[src/rtl/imsic_topei_scanner_if.sv]
// Request/result handshake plus shared read port of the eip/eie RAM pair.
// master = requester and RAM side, slave = scanner.
interface imsic_topei_scanner_if #(
  parameter int AddrBits = 5,
  parameter int IdBits   = 10
);
  logic                scan_req;
  logic [IdBits-1:0]   threshold;
  logic [AddrBits-1:0] raddr;
  logic [31:0]         eip_rd;
  logic [31:0]         eie_rd;
  logic                busy;
  logic                done;
  logic [IdBits-1:0]   topei;
  logic                topei_valid;

  modport master (
    output scan_req, threshold, eip_rd, eie_rd,
    input  raddr, busy, done, topei, topei_valid
  );

  modport slave (
    input  scan_req, threshold, eip_rd, eie_rd,
    output raddr, busy, done, topei, topei_valid
  );
endinterface

[src/rtl/imsic_topei_scanner.sv]
// Walks the eip/eie word arrays in ascending order and reports the lowest pending+enabled ID below threshold.
// Hit in word k: done k+3 cycles after the request; miss: NumWords+2. Requests while busy fold into one rescan.
module imsic_topei_scanner #(
  parameter int NumWords = 32,
  parameter int AddrBits = 5,
  parameter int IdBits   = 10
) (
  input  logic                       clk,
  input  logic                       rstn,
  imsic_topei_scanner_if.slave       bus
);

  typedef enum logic [1:0] {IDLE, SCAN, DONE} state_e;

  localparam logic [AddrBits-1:0] LastAddr = AddrBits'(NumWords - 1);

  state_e              state_q, state_d;
  logic [IdBits-1:0]   thr_q, thr_d;
  logic                rescan_q, rescan_d;
  logic [AddrBits-1:0] cnt_q, cnt_d;
  logic                dv_q, dv_d;
  logic [AddrBits-1:0] didx_q, didx_d;
  logic [IdBits-1:0]   topei_q, topei_d;
  logic                topei_valid_q, topei_valid_d;

  logic [31:0] hits;
  logic [4:0]  low_bit;
  logic        hit_any;

  // ID 0 is never a valid identity; IDs at or above a nonzero threshold are suppressed.
  always_comb begin
    hits = bus.eip_rd & bus.eie_rd;
    for (int b = 0; b < 32; b++) begin
      if ((didx_q == '0) && (b == 0)) hits[b] = 1'b0;
      if ((thr_q != '0) && ({didx_q, 5'(b)} >= thr_q)) hits[b] = 1'b0;
    end
    low_bit = '0;
    hit_any = 1'b0;
    for (int b = 31; b >= 0; b--) begin
      if (hits[b]) begin
        low_bit = 5'(b);
        hit_any = 1'b1;
      end
    end
  end

  always_comb begin
    state_d       = state_q;
    thr_d         = thr_q;
    rescan_d      = rescan_q;
    cnt_d         = cnt_q;
    dv_d          = 1'b0;
    didx_d        = didx_q;
    topei_d       = topei_q;
    topei_valid_d = topei_valid_q;

    case (state_q)
      IDLE: begin
        if (bus.scan_req || rescan_q) begin
          state_d  = SCAN;
          thr_d    = bus.threshold;
          rescan_d = 1'b0;
          cnt_d    = '0;
        end
      end
      SCAN: begin
        if (bus.scan_req) rescan_d = 1'b1;
        // dv/didx follow the address by one cycle to line up with the RAM's registered output.
        dv_d   = 1'b1;
        didx_d = cnt_q;
        if (cnt_q != LastAddr) cnt_d = cnt_q + 1'b1;
        if (dv_q && hit_any) begin
          topei_d       = {didx_q, low_bit};
          topei_valid_d = 1'b1;
          state_d       = DONE;
          dv_d          = 1'b0;
          cnt_d         = cnt_q;
        end else if (dv_q && (didx_q == LastAddr)) begin
          topei_d       = '0;
          topei_valid_d = 1'b0;
          state_d       = DONE;
          dv_d          = 1'b0;
          cnt_d         = cnt_q;
        end
      end
      DONE: begin
        if (bus.scan_req) rescan_d = 1'b1;
        state_d = IDLE;
      end
      default: state_d = IDLE;
    endcase
  end

  always_ff @(posedge clk or negedge rstn) begin
    if (!rstn) begin
      state_q       <= IDLE;
      thr_q         <= '0;
      rescan_q      <= 1'b0;
      cnt_q         <= '0;
      dv_q          <= 1'b0;
      didx_q        <= '0;
      topei_q       <= '0;
      topei_valid_q <= 1'b0;
    end else begin
      state_q       <= state_d;
      thr_q         <= thr_d;
      rescan_q      <= rescan_d;
      cnt_q         <= cnt_d;
      dv_q          <= dv_d;
      didx_q        <= didx_d;
      topei_q       <= topei_d;
      topei_valid_q <= topei_valid_d;
    end
  end

  assign bus.raddr       = cnt_q;
  assign bus.busy        = (state_q == SCAN);
  assign bus.done        = (state_q == DONE);
  assign bus.topei       = topei_q;
  assign bus.topei_valid = topei_valid_q;

endmodule

[src/flat_wrapper.sv]
// flat-port wrapper written by rule: the top's interface ports become plain ports
module imsic_topei_scanner_flat 
#(
  parameter int NumWords = 32,
  parameter int AddrBits = 5,
  parameter int IdBits   = 10
)
  (clk, rstn, bus_scan_req, bus_threshold, bus_eip_rd, bus_eie_rd, bus_raddr, bus_busy, bus_done, bus_topei, bus_topei_valid);
  imsic_topei_scanner_if #(.AddrBits(AddrBits), .IdBits(IdBits)) bus_i ();
  input  logic clk;
  input  logic rstn;
  input wire logic [$bits(bus_i.scan_req)-1:0] bus_scan_req;
  input wire logic [$bits(bus_i.threshold)-1:0] bus_threshold;
  input wire logic [$bits(bus_i.eip_rd)-1:0] bus_eip_rd;
  input wire logic [$bits(bus_i.eie_rd)-1:0] bus_eie_rd;
  output wire logic [$bits(bus_i.raddr)-1:0] bus_raddr;
  output wire logic [$bits(bus_i.busy)-1:0] bus_busy;
  output wire logic [$bits(bus_i.done)-1:0] bus_done;
  output wire logic [$bits(bus_i.topei)-1:0] bus_topei;
  output wire logic [$bits(bus_i.topei_valid)-1:0] bus_topei_valid;
  assign bus_i.scan_req = bus_scan_req;
  assign bus_i.threshold = bus_threshold;
  assign bus_i.eip_rd = bus_eip_rd;
  assign bus_i.eie_rd = bus_eie_rd;
  assign bus_raddr = bus_i.raddr;
  assign bus_busy = bus_i.busy;
  assign bus_done = bus_i.done;
  assign bus_topei = bus_i.topei;
  assign bus_topei_valid = bus_i.topei_valid;
  imsic_topei_scanner #(.NumWords(NumWords), .AddrBits(AddrBits), .IdBits(IdBits)) u_core (.clk(clk), .rstn(rstn), .bus(bus_i));
endmodule
[config.mk]
export PLATFORM = asap7
export DESIGN_NAME = imsic_topei_scanner_flat
export DESIGN_NICKNAME = d
export VERILOG_FILES = /design/src/rtl/imsic_topei_scanner_if.sv /design/src/rtl/imsic_topei_scanner.sv /design/src/flat_wrapper.sv
export SDC_FILE = /design/constraint.sdc
export NUM_CORES = 1
export LEC_CHECK = 0
export ABC_AREA = 1
export BUFFER_PORTS_ARGS = -buffer_cell BUFx4_ASAP7_75t_R
export CORE_MARGIN = 1.5
export CORE_UTILIZATION = 50
export CORNER = TC
export DETAILED_ROUTE_END_ITERATION = 8
export GPL_TIMING_DRIVEN = 1
export HOLD_SLACK_MARGIN = 10.0
export PLACE_DENSITY = 0.76
export REMOVE_ABC_BUFFERS = 1
export SYNTH_ARGS = -nofsm -noshare
export SYNTH_HDL_FRONTEND = slang
export SYNTH_SLANG_ARGS = --single-unit
[constraint.sdc]
# times in ps, capacitances in fF
create_clock -name clk -period 524 [get_ports clk]
set_input_delay 78.6 -clock clk [delete_from_list [all_inputs] [get_ports clk]]
set_output_delay 78.6 -clock clk [all_outputs]
set_load 3 [all_outputs]
==> results of run 1 <==
[sequential cells by signal, summed over array words and instances (netlist names)]
name and flops:
u_core.bus.topei 10, u_core.thr_q 10, u_core.bus.raddr 5, u_core.didx_q 5, u_core.state_q 2, u_core.bus.topei_valid 1, u_core.dv_q 1, u_core.rescan_q 1
[power breakdown]
group | switching, mW | total, mW | internal, mW
Sequential | 0.0259 | 0.139 | 0.113
Combinational | 0.212 | 0.412 | 0.200
Clock | 0.0301 | 0.0499 | 0.0197
[through the flow]
stage          cell area, um2  power (mW)  instances  hold WS [ps]  util, %
6_report                 65.4       0.600        640          29.2     72.0
5_1_grt                  65.4       0.626        640          26.2     72.0
4_1_cts                  64.8       0.592        634          30.0     71.3
3_5_place_dp             62.6       0.525        612          68.5     68.9
3_3_place_gp             62.6       0.521        612          68.2     68.9
2_1_floorplan            47.2       0.406        407          57.4        -
[worst min path at each step]
stage,cells past startpoint,end,slack (ps)
4_1_cts,1,u_core.bus.topei_valid,30
5_1_grt,1,u_core.rescan_q,26
6_report,1,u_core.rescan_q,29
2_1_floorplan,0,u_core.bus.raddr[0],57
3_5_place_dp,2,u_core.bus.topei[1],69
3_3_place_gp,2,u_core.bus.topei[1],68
[cells in the final DEF, fill, tap and decap left out, types with 9 or more instances in the layout]
master,count
BUFx4,94
OA21x2,19
OA211x2,12
INVx1,49
TIEHIx1,35
AOI21x1,22
NAND3x1,9
NOR2x1,35
OAI21x1,19
AO21x1,21
BUFx3,57
NAND2x1,50
AND2x2,22
DFFASRHQNx1,35
[per-layer routing]
layer	part of all wire (%)	routed length [um]
M2	38	422
M3	49	555
M4	7.8	88
M5	5.1	57
M6	0	0
M7	0	0
[layout make-up]
class | instances | share of cell area, %
multi-input combinational | 280 | 45.8
timing repair buffer | 155 | 23.2
sequential | 35 | 20.3
inverter | 57 | 4.10
tap | 70 | 3.12
tie | 35 | 2.34
clock buffer | 6 | 0.869
clock inverter | 2 | 0.267
[cells in the mapped netlist (all sizes together) (2+ instances only)]
library cell,number,area share (%)
OAI21,19,4.7
AND4,6,1.4
DFFASRHQN,35,28
OA21,19,4.1
XNOR2,4,1.4
AND5,2,0.50
NAND3,11,4.3
NOR2,40,8.1
AND3,7,1.3
INV,57,5.6
NAND2,58,12
OR3,7,1.3
XOR2,4,1.4
AO22,5,1.4
AOI21,22,5.5
AO21,24,4.6
OA211,12,3.0
AO32,3,0.75
BUF,12,2.3
AND2,30,6.5
OR4,2,0.44
OR2,3,0.56
[timing repair]
item,in CTS,in global routing
pin swaps,13,16
gates resized for setup,4,5
setup buffers,14,6
cloned,0,0
setup endpoints to repair,5,16
[logic make-up (layout without fill, tap and decap cells)]
family | count (synthesis) | after routing | synth area share (%)
XOR/XNOR | 8 | 8 | 2.81
AND/OR/NAND/NOR | 168 | 168 | 36.8
flip-flops | 35 | 35 | 28.4
buffers and inverters | 69 | 220 | 7.86
AO/OA/AOI/OAI | 104 | 104 | 24.1
other | 1 | 35 | 0.0935
==> run summary, run 1 <==
Area Growth Syn to Fin -> 39.9%
Leak -> 55.7 nW
first-pass GRT wire length -> 1.84 mm
synthesized area -> 46.8 um2
Setup Skew -> 5.89 ps
share of cells above drive strength 1 -> 46.0%
final setup violation count -> 5
worst setup margin -> -11.4 ps
syn avg cell area -> 0.121 um2
DR iter-0 viols -> 100
Reg2Reg Depth -> 20
number of primary I/O pins -> 95
FF-to-FF End -> u_core.bus.raddr[3]
ys async rst share -> 100%
critical path's slowest cell -> DFFASRHQNx1
die area -> 161 um2
row cnt -> 35
Clock Tree Buf Depth -> 2
Die X -> 12.7 um
Clock transition at path regs -> 39 ps
Max Freq -> 1870 MHz
slew margin rel. -> 56.4%
predominant post-synthesis flop cell -> DFFASRHQNx1
register area -> 13.3 um2
die height -> 12.7 um
All-Layer GR Usage -> 8.53%
pre-CTS setup slack -> -7.55 ps
Post-Synthesis Cells -> 385
Sinks on Clock Net -> 35
Worst-Margin Slew -> 140 ps
grt total ovfl -> 0
critical path, cell by cell -> XOR2x1, NOR2x2, AOI21x1, BUFx6f, INVx1, OA211x2, INVx1, OA211x2, OR2x2, NOR2x1, AND2x2, NAND2x2, OAI21x1, AND2x4, NAND2x2, AO21x2, AND2x4, INVx4, AO21x1, AND2x2
CP peak stage delay -> 88 ps
final hold vios -> 0
routed wire length -> 1.13 mm
WP depth -> 20
WS Path Type -> flip-flop to flip-flop
initial core utilization -> 51.5%
RR Startpoint -> u_core.didx_q[4]
post-synthesis register bit count -> 35
Setup crit start -> u_core.didx_q[4]
gr busiest metal -> M2
vias in the first global route -> 3943
vias post-DR -> 3978
flop2flop setup slack -> -11 ps
Arrival @ worst endpoint -> 575 ps
sequential area share after synthesis -> 28.4%
clock latency at the later pin of the worst-skew pair -> 54 ps
vias per cell -> 6.22
Final Critical Period -> 535 ps
setup tns final -> -44.9 ps
Critical Path Fanout Max -> 4
grt M2 use -> 19.2%
TritonCTS Buffers -> 5
WP data required -> 563 ps
clock root cell -> BUFx2
run status -> complete, but fails checks
peak supply drop -> 3790 uV
RSZ-0062 raised after global routing -> yes
Syn. warnings -> 1
First-pass DRT Iterations -> 3
fin nets -> 646
WL per Instance -> 1.76 um
Yosys cell types -> 39
# fillers -> 521
Worst Hold Class -> input port to async pin
M3 Usage GRT -> 17.5%
violated checks -> negative setup slack
hold_buf cts -> 0
Placer Congestion -> 0.540
P per Cell Area -> 9180 mW/mm2
total core area -> 90.8 um2
largest net degree at the start of global routing -> 36
Slew Viols, Final -> 0
maxcap violations -> 0
H-tree levels -> 2
period utilisation layout -> 102%
worst path bufs/invs -> 4
DP HPWL -> 942 um
Worst setup SP type -> flip-flop
Inserted Diodes -> 0
footprint of the multi-input gates -> 30.0 um2
crit path capture -> u_core.bus.raddr[3]
number of port buffers -> 94
M4 GRT Util -> 1.83%
endpoint type of the worst setup path -> flip-flop
DRC -> 0
Final ANT Viol Nets -> 0
CTS tree -> done
Crit path max-delay family -> simple AND/OR/NAND/NOR gates
No activity file was read; power rests on OpenSTA's default activity.
==> run 2: changes to the inputs <==
Settings changed: SKIP_LAST_GASP set to 1.
==> run 2 against run 1 <==
Against the previous run: the flow still finishes with violations (negative setup slack); non-clock buffer count stayed put; combinational power hardly changed; total power hardly changed; clock power is 0.8% higher; count of clock-buffer cells in the layout stayed put; register-to-register slack hardly changed; maximum frequency is 0.11% higher; routed wire length is 0.18% higher; first-iteration DRC count is 6.0% higher; via count hardly changed; sequential share of layout area stayed put; highest routed layer unchanged.
==> run summary, run 2 (synthesis results as in run 1) <==
run status -> complete, but fails checks
violated checks -> negative setup slack
P_int -> 0.333 mW (about the same)
Top Layer Used -> M5
RR Startpoint -> u_core.didx_q[4]
Critical Path Fanout Max -> 4 (unchanged)
share of cells above drive strength 1 -> 46.0% (unchanged)
final hold vios -> 0 (unchanged)
Area Growth Syn to Fin -> 39.9% (unchanged)
Final ANT Viol Nets -> 0 (unchanged)
final setup violation count -> 5 (unchanged)
pre-CTS setup slack -> -7.55 ps (unchanged)
FF-to-FF End -> u_core.bus.raddr[3]
initial core utilization -> 51.5% (unchanged)
fin nets -> 646 (unchanged)
H-tree levels -> 2 (unchanged)
WL M2 -> 428 um (+1.4%)
vias post-DR -> 3977 (-0.025%)
hold_buf cts -> 0 (unchanged)
WS Path Type -> flip-flop to flip-flop
WL per Instance -> 1.76 um (+0.18%)
first-pass GRT wire length -> 1.84 mm (about the same)
Clock Tree Buf Depth -> 2 (unchanged)
flop2flop setup slack -> -11 ps (about the same)
DR iter-0 viols -> 106 (+6.0%)
Arrival @ worst endpoint -> 575 ps (about the same)
vias per cell -> 6.21 (about the same)
Setup Skew -> 7.42 ps (+1.53 ps)
P per Cell Area -> 9180 mW/mm2 (about the same)
Reg2Reg Depth -> 20 (unchanged)
Final Critical Period -> 535 ps (-0.570 ps)
Placer Congestion -> 0.540 (unchanged)
peak supply drop -> 3780 uV (-0.46%)
WP data required -> 564 ps (about the same)
M4 Wirelength -> 82 um (-6.8%)
First-pass DRT Iterations -> 3 (unchanged)
sw power -> 0.268 mW (about the same)
critical path's slowest cell -> DFFASRHQNx1
# fillers -> 521 (unchanged)
worst setup margin -> -10.8 ps (+0.570 ps)
routed wire length -> 1.13 mm (+0.18%)
maxcap violations -> 0 (unchanged)
clock share of power -> 8.4% (about the same)
hold_ws -> 24.8 ps (-4.41 ps)
TritonCTS Buffers -> 5 (unchanged)
Clock transition at path regs -> 41 ps (+2 ps)
row cnt -> 35 (unchanged)
Sinks on Clock Net -> 35 (unchanged)
WL M3 -> 559 um (+0.72%)
most frequent cells in the layout -> 94 x BUFx4, 57 x BUFx3, 50 x NAND2x1
period utilisation layout -> 102% (-0.11 points)
register area -> 13.3 um2 (unchanged)
part of the power in registers -> 23.1% (about the same)
Worst setup SP type -> flip-flop
die area -> 161 um2 (unchanged)
DP HPWL -> 942 um (unchanged)
endpoint type of the worst setup path -> flip-flop
CTS tree -> done
DRC -> 0 (unchanged)
vias in the first global route -> 3950 (+0.18%)
die height -> 12.7 um (unchanged)
most common cell after layout, fill and taps aside -> BUFx4
critical path, cell by cell -> XOR2x1, NOR2x2, AOI21x1, BUFx6f, INVx1, OA211x2, INVx1, OA211x2, OR2x2, NOR2x1, AND2x2, NAND2x2, OAI21x1, AND2x4, NAND2x2, AO21x2, AND2x4, INVx4, AO21x1, AND2x2
Worst-Margin Slew -> 137 ps (-2.79 ps)
Inserted Diodes -> 0 (unchanged)
All-Layer GR Usage -> 8.54% (about the same)
slew margin rel. -> 57.2% (+0.87 points)
Slew Viols, Final -> 0 (unchanged)
sw frac -> 44.6% (about the same)
footprint of the multi-input gates -> 30.0 um2 (unchanged)
Worst Hold Class -> input port to async pin
number of port buffers -> 94 (unchanged)
Comb pwr share -> 68.6% (about the same)
RSZ-0062 raised after global routing -> yes
CP peak stage delay -> 87 ps (about the same)
largest net degree at the start of global routing -> 36 (unchanged)
total core area -> 90.8 um2 (unchanged)
clock root cell -> BUFx2
grt total ovfl -> 0 (unchanged)
Leak -> 55.7 nW (unchanged)
clock latency at the later pin of the worst-skew pair -> 56 ps (about the same)
Die X -> 12.7 um (unchanged)
number of primary I/O pins -> 95 (unchanged)
Max Freq -> 1870 MHz (+0.11%)
==> run 2: layer usage <==
layer	GRT usage, %	vias up
M1	-	1591
M2	19.2	2137
M3	17.6	191
M4	1.83	58
M5	2.81	0
M6	0	0
M7	0	-
==> run 2: power by group through the flow <==
stage          clock network (mW)  registers, mW  logic, mW
3_3_place_gp                    0          0.141      0.381
3_5_place_dp                    0          0.142      0.384
4_1_cts                    0.0502          0.139      0.402
6_report                   0.0503          0.138      0.412
5_1_grt                    0.0523          0.141      0.433
2_1_floorplan                   0          0.151      0.255
==> run 2: critical path: cells and delay by family, from the launching register on <==
kind	cells	cell delay (ps)
flip-flops	1	87
AO/OA/AOI/OAI	6	154
AND/OR/NAND/NOR	9	174
XOR/XNOR	1	41
buffers and inverters	4	59
==> run 2: stage by stage <==
stage | TNS [ps] | utilization, % | std cells | power, mW | area, um2
final | -44.1 | 72.0 | 640 | 0.600 | 65.4
after global routing | -253 | 72.0 | 640 | 0.626 | 65.4
after CTS | -30.8 | 71.3 | 634 | 0.591 | 64.8
after detailed placement | -18.0 | 68.9 | 612 | 0.525 | 62.6
after global placement | 0 | 68.9 | 612 | 0.521 | 62.6
after floorplan | -57.5 | - | 407 | 0.406 | 47.2
==> run 2: cell type report <==
class / count / area share (%)
clock inverter: 2 / 0.267
tap: 70 / 3.12
tie: 35 / 2.34
sequential: 35 / 20.3
inverter: 57 / 4.10
timing repair buffer: 155 / 23.2
multi-input combinational: 280 / 45.8
clock buffer: 6 / 0.869
==> run 2: worst max path at each step <==
stage / start / endpoint / slack, ps / depth (start not counted)
global placement: u_core.didx_q[2] / u_core.bus.raddr[3] / 0.6 / 23
finish: u_core.didx_q[4] / u_core.bus.raddr[3] / -11 / 20
global route: u_core.didx_q[4] / u_core.bus.raddr[3] / -28 / 22
floorplan: u_core.didx_q[0] / u_core.bus.raddr[3] / -18 / 21
CTS: u_core.didx_q[3] / u_core.bus.raddr[3] / -6 / 22
detailed placement: u_core.didx_q[2] / u_core.bus.raddr[3] / -8 / 23
==> run 2: timing repair <==
action                                  in CTS  in global routing
setup buffers                               14                  6
endpoints found under the setup margin       5                 16
pin swaps                                   13                 16
resized for setup                            3                  6
==> run 3: changes to the inputs <==
--- a/config.mk
+++ b/config.mk
@@ -16,4 +16,5 @@
 export PLACE_DENSITY = 0.76
 export REMOVE_ABC_BUFFERS = 1
+export SKIP_CTS_REPAIR_TIMING = 1
 export SKIP_LAST_GASP = 1
 export SYNTH_ARGS = -nofsm -noshare
==> constraint.sdc (replaced) <==
# times in ps, capacitances in fF
create_clock -name clk -period 524 [get_ports clk]
set_input_delay 0 -clock clk [delete_from_list [all_inputs] [get_ports clk]]
set_output_delay 0 -clock clk [all_outputs]
set_load 3 [all_outputs]
==> run 3 against run 2 <==
Against the previous run: highest routed layer unchanged; routed wire length decreased by 0.71%; total power up 0.33%; the flow still finishes with violations (negative setup slack); combinational power up 1%.
==> run summary, run 3 (synthesis results as in run 1) <==
run status -> complete, but fails checks
violated checks -> negative setup slack
number of port buffers -> 94 (unchanged)
largest net degree at the start of global routing -> 36 (unchanged)
Setup Skew -> 6.38 ps (-1.04 ps)
clock root cell -> BUFx2
cell area after layout -> 67.3 um2 (+2.9%)
slew margin rel. -> 30.5% (-27 points)
Leak -> 56.8 nW (+2.0%)
pre-CTS setup slack -> -5.49 ps (+2.05 ps)
final setup violation count -> 5 (unchanged)
Sinks on Clock Net -> 35 (unchanged)
peak supply drop -> 3960 uV (+4.8%)
Setup crit start -> u_core.didx_q[4]
share of cells above drive strength 1 -> 48.7% (+2.8 points)
Worst Hold Class -> input port to flip-flop
most common cell after layout, fill and taps aside -> BUFx4
Worst setup SP type -> flip-flop
flop2flop setup slack -> -11 ps (about the same)
hold_ws -> 12.9 ps (-11.9 ps)
hold path start -> bus_scan_req
WS Path Type -> flip-flop to flip-flop
die height -> 12.7 um (unchanged)
Reg2Reg Depth -> 21 (+5.0%)
Inserted Diodes -> 0 (unchanged)
Core Util, Final -> 74.1% (+2.1 points)
RR Startpoint -> u_core.didx_q[4]
fin nets -> 675 (+4.5%)
Area Growth Syn to Fin -> 43.9%
first-pass GRT wire length -> 1.75 mm (-4.9%)
DP Area -> 62.2 um2 (-0.51%)
# fillers -> 525 (+0.77%)
vias post-DR -> 3993 (+0.40%)
FF-to-FF End -> u_core.bus.raddr[0]
row cnt -> 35 (unchanged)
total core area -> 90.8 um2 (unchanged)
Worst-Margin Slew -> 222 ps (+85.4 ps)
First-pass DRT Iterations -> 2 (-1)
endpoint type of the worst setup path -> flip-flop
Die X -> 12.7 um (unchanged)
clock latency at the later pin of the worst-skew pair -> 55 ps (about the same)
die area -> 161 um2 (unchanged)
worst setup margin -> -10.8 ps (+0.0147 ps)
maxcap violations -> 0 (unchanged)
routed wire length -> 1.12 mm (-0.71%)
H-tree levels -> 2 (unchanged)
TritonCTS Buffers -> 5 (unchanged)
DP HPWL -> 931 um (-1.2%)
Max Freq -> 1870 MHz (about the same)
hold path depth -> 5
period utilisation layout -> 102% (about the same)
register area -> 13.3 um2 (unchanged)
Clock Tree Buf Depth -> 2 (unchanged)
vias per cell -> 5.97 (-3.9%)
Design Power -> 0.602 mW (+0.33%)
DRC -> 0 (unchanged)
Placer Congestion -> 0.541 (about the same)
grt total ovfl -> 0 (unchanged)
number of primary I/O pins -> 95 (unchanged)
WP data required -> 562 ps (about the same)
DR iter-0 viols -> 56 (-47%)
final hold vios -> 0 (unchanged)
vias in the first global route -> 3744 (-5.2%)
Slew Viols, Final -> 0 (unchanged)
Arrival @ worst endpoint -> 573 ps (about the same)
P per Cell Area -> 8950 mW/mm2 (-2.4%)
Clock transition at path regs -> 39 ps (about the same)
Final Critical Period -> 535 ps (-0.0147 ps)
WL per Instance -> 1.67 um (-5.0%)
crit path capture -> u_core.bus.raddr[0]
Critical Path Fanout Max -> 7 (+3)
Final ANT Viol Nets -> 0 (unchanged)
RSZ-0062 raised after global routing -> yes
All-Layer GR Usage -> 8.14% (-0.40 points)
footprint of the multi-input gates -> 30.0 um2 (unchanged)
initial core utilization -> 51.5% (unchanged)
most frequent cells in the layout -> 94 x BUFx4, 50 x NAND2x1, 49 x INVx1, 49 x BUFx2, 43 x BUFx3
CTS tree -> done
[run 3: cell types whose count changed in the layout (fill, tap and decap cells not counted)]
| cell | previous run | this run |
|---|---|---|
| AND2x2 | 22 | 23 |
| AND2x4 | 8 | 7 |
| BUFx2 | 5 | 49 |
| BUFx3 | 57 | 43 |
| BUFx6f | 4 | 3 |
| INVx3 | 2 | 0 |
| INVx4 | 2 | 4 |
| NOR2x1 | 35 | 34 |
| NOR2x2 | 5 | 6 |
[run 3: final cells by class]
cell class / count / share of cell area [%]
Tap cell: 70 / 3.03
Multi-Input combinational cell: 280 / 44.6
Clock buffer: 6 / 0.845
Timing Repair Buffer: 184 / 25.3
Inverter: 57 / 4.03
Clock inverter: 2 / 0.260
Tie cell: 35 / 2.28
Sequential cell: 35 / 19.7
[run 3: metal layers]
metal | wire length [um] | part of all wire, % | GRT usage [%]
M2 | 437 | 39 | 18.3
M3 | 552 | 49 | 16.4
M4 | 70 | 6.3 | 2.03
M5 | 58 | 5.2 | 2.94
M6 | 0 | 0 | 0
M7 | 0 | 0 | 0
[run 3: power by group]
group / internal [mW] / switching, mW / leakage, nW
sequential: 0.113 / 0.0251 / 5.77
combinational: 0.204 / 0.212 / 50.2
clock: 0.0195 / 0.0293 / 0.853
[run 3: how the worst min path moves through the flow]
stage / endpoint
finish: u_core.rescan_q
floorplan: u_core.bus.raddr[0]
detailed placement: u_core.bus.topei_valid
global route: u_core.rescan_q
global placement: u_core.bus.topei_valid
CTS: u_core.bus.topei_valid
[run 3: critical path: stages, from the launching register on]
cell	delay [ps]
DFFASRHQNx1	85
XNOR2x2	47
NAND2x1	16
NOR2x1	21
NAND2x1	27
NAND2x2	19
AND3x4	32
INVx5	11
AO21x1	17
AND4x1	31
INVx2	13
NAND2x2	15
NOR2x2	13
AND2x4	21
NAND2x2	10
OAI21x1	13
AND2x4	25
NAND2x2	10
AO21x2	25
AND2x4	22
AO21x1	20
OA21x2	23
[run 3: per-stage QoR]
step / TNS [ps] / cells
5_1_grt: -251 / 669
3_5_place_dp: -19.0 / 609
3_3_place_gp: 0 / 609
2_1_floorplan: -57.5 / 407
4_1_cts: -78.2 / 617
6_report: -45.0 / 669
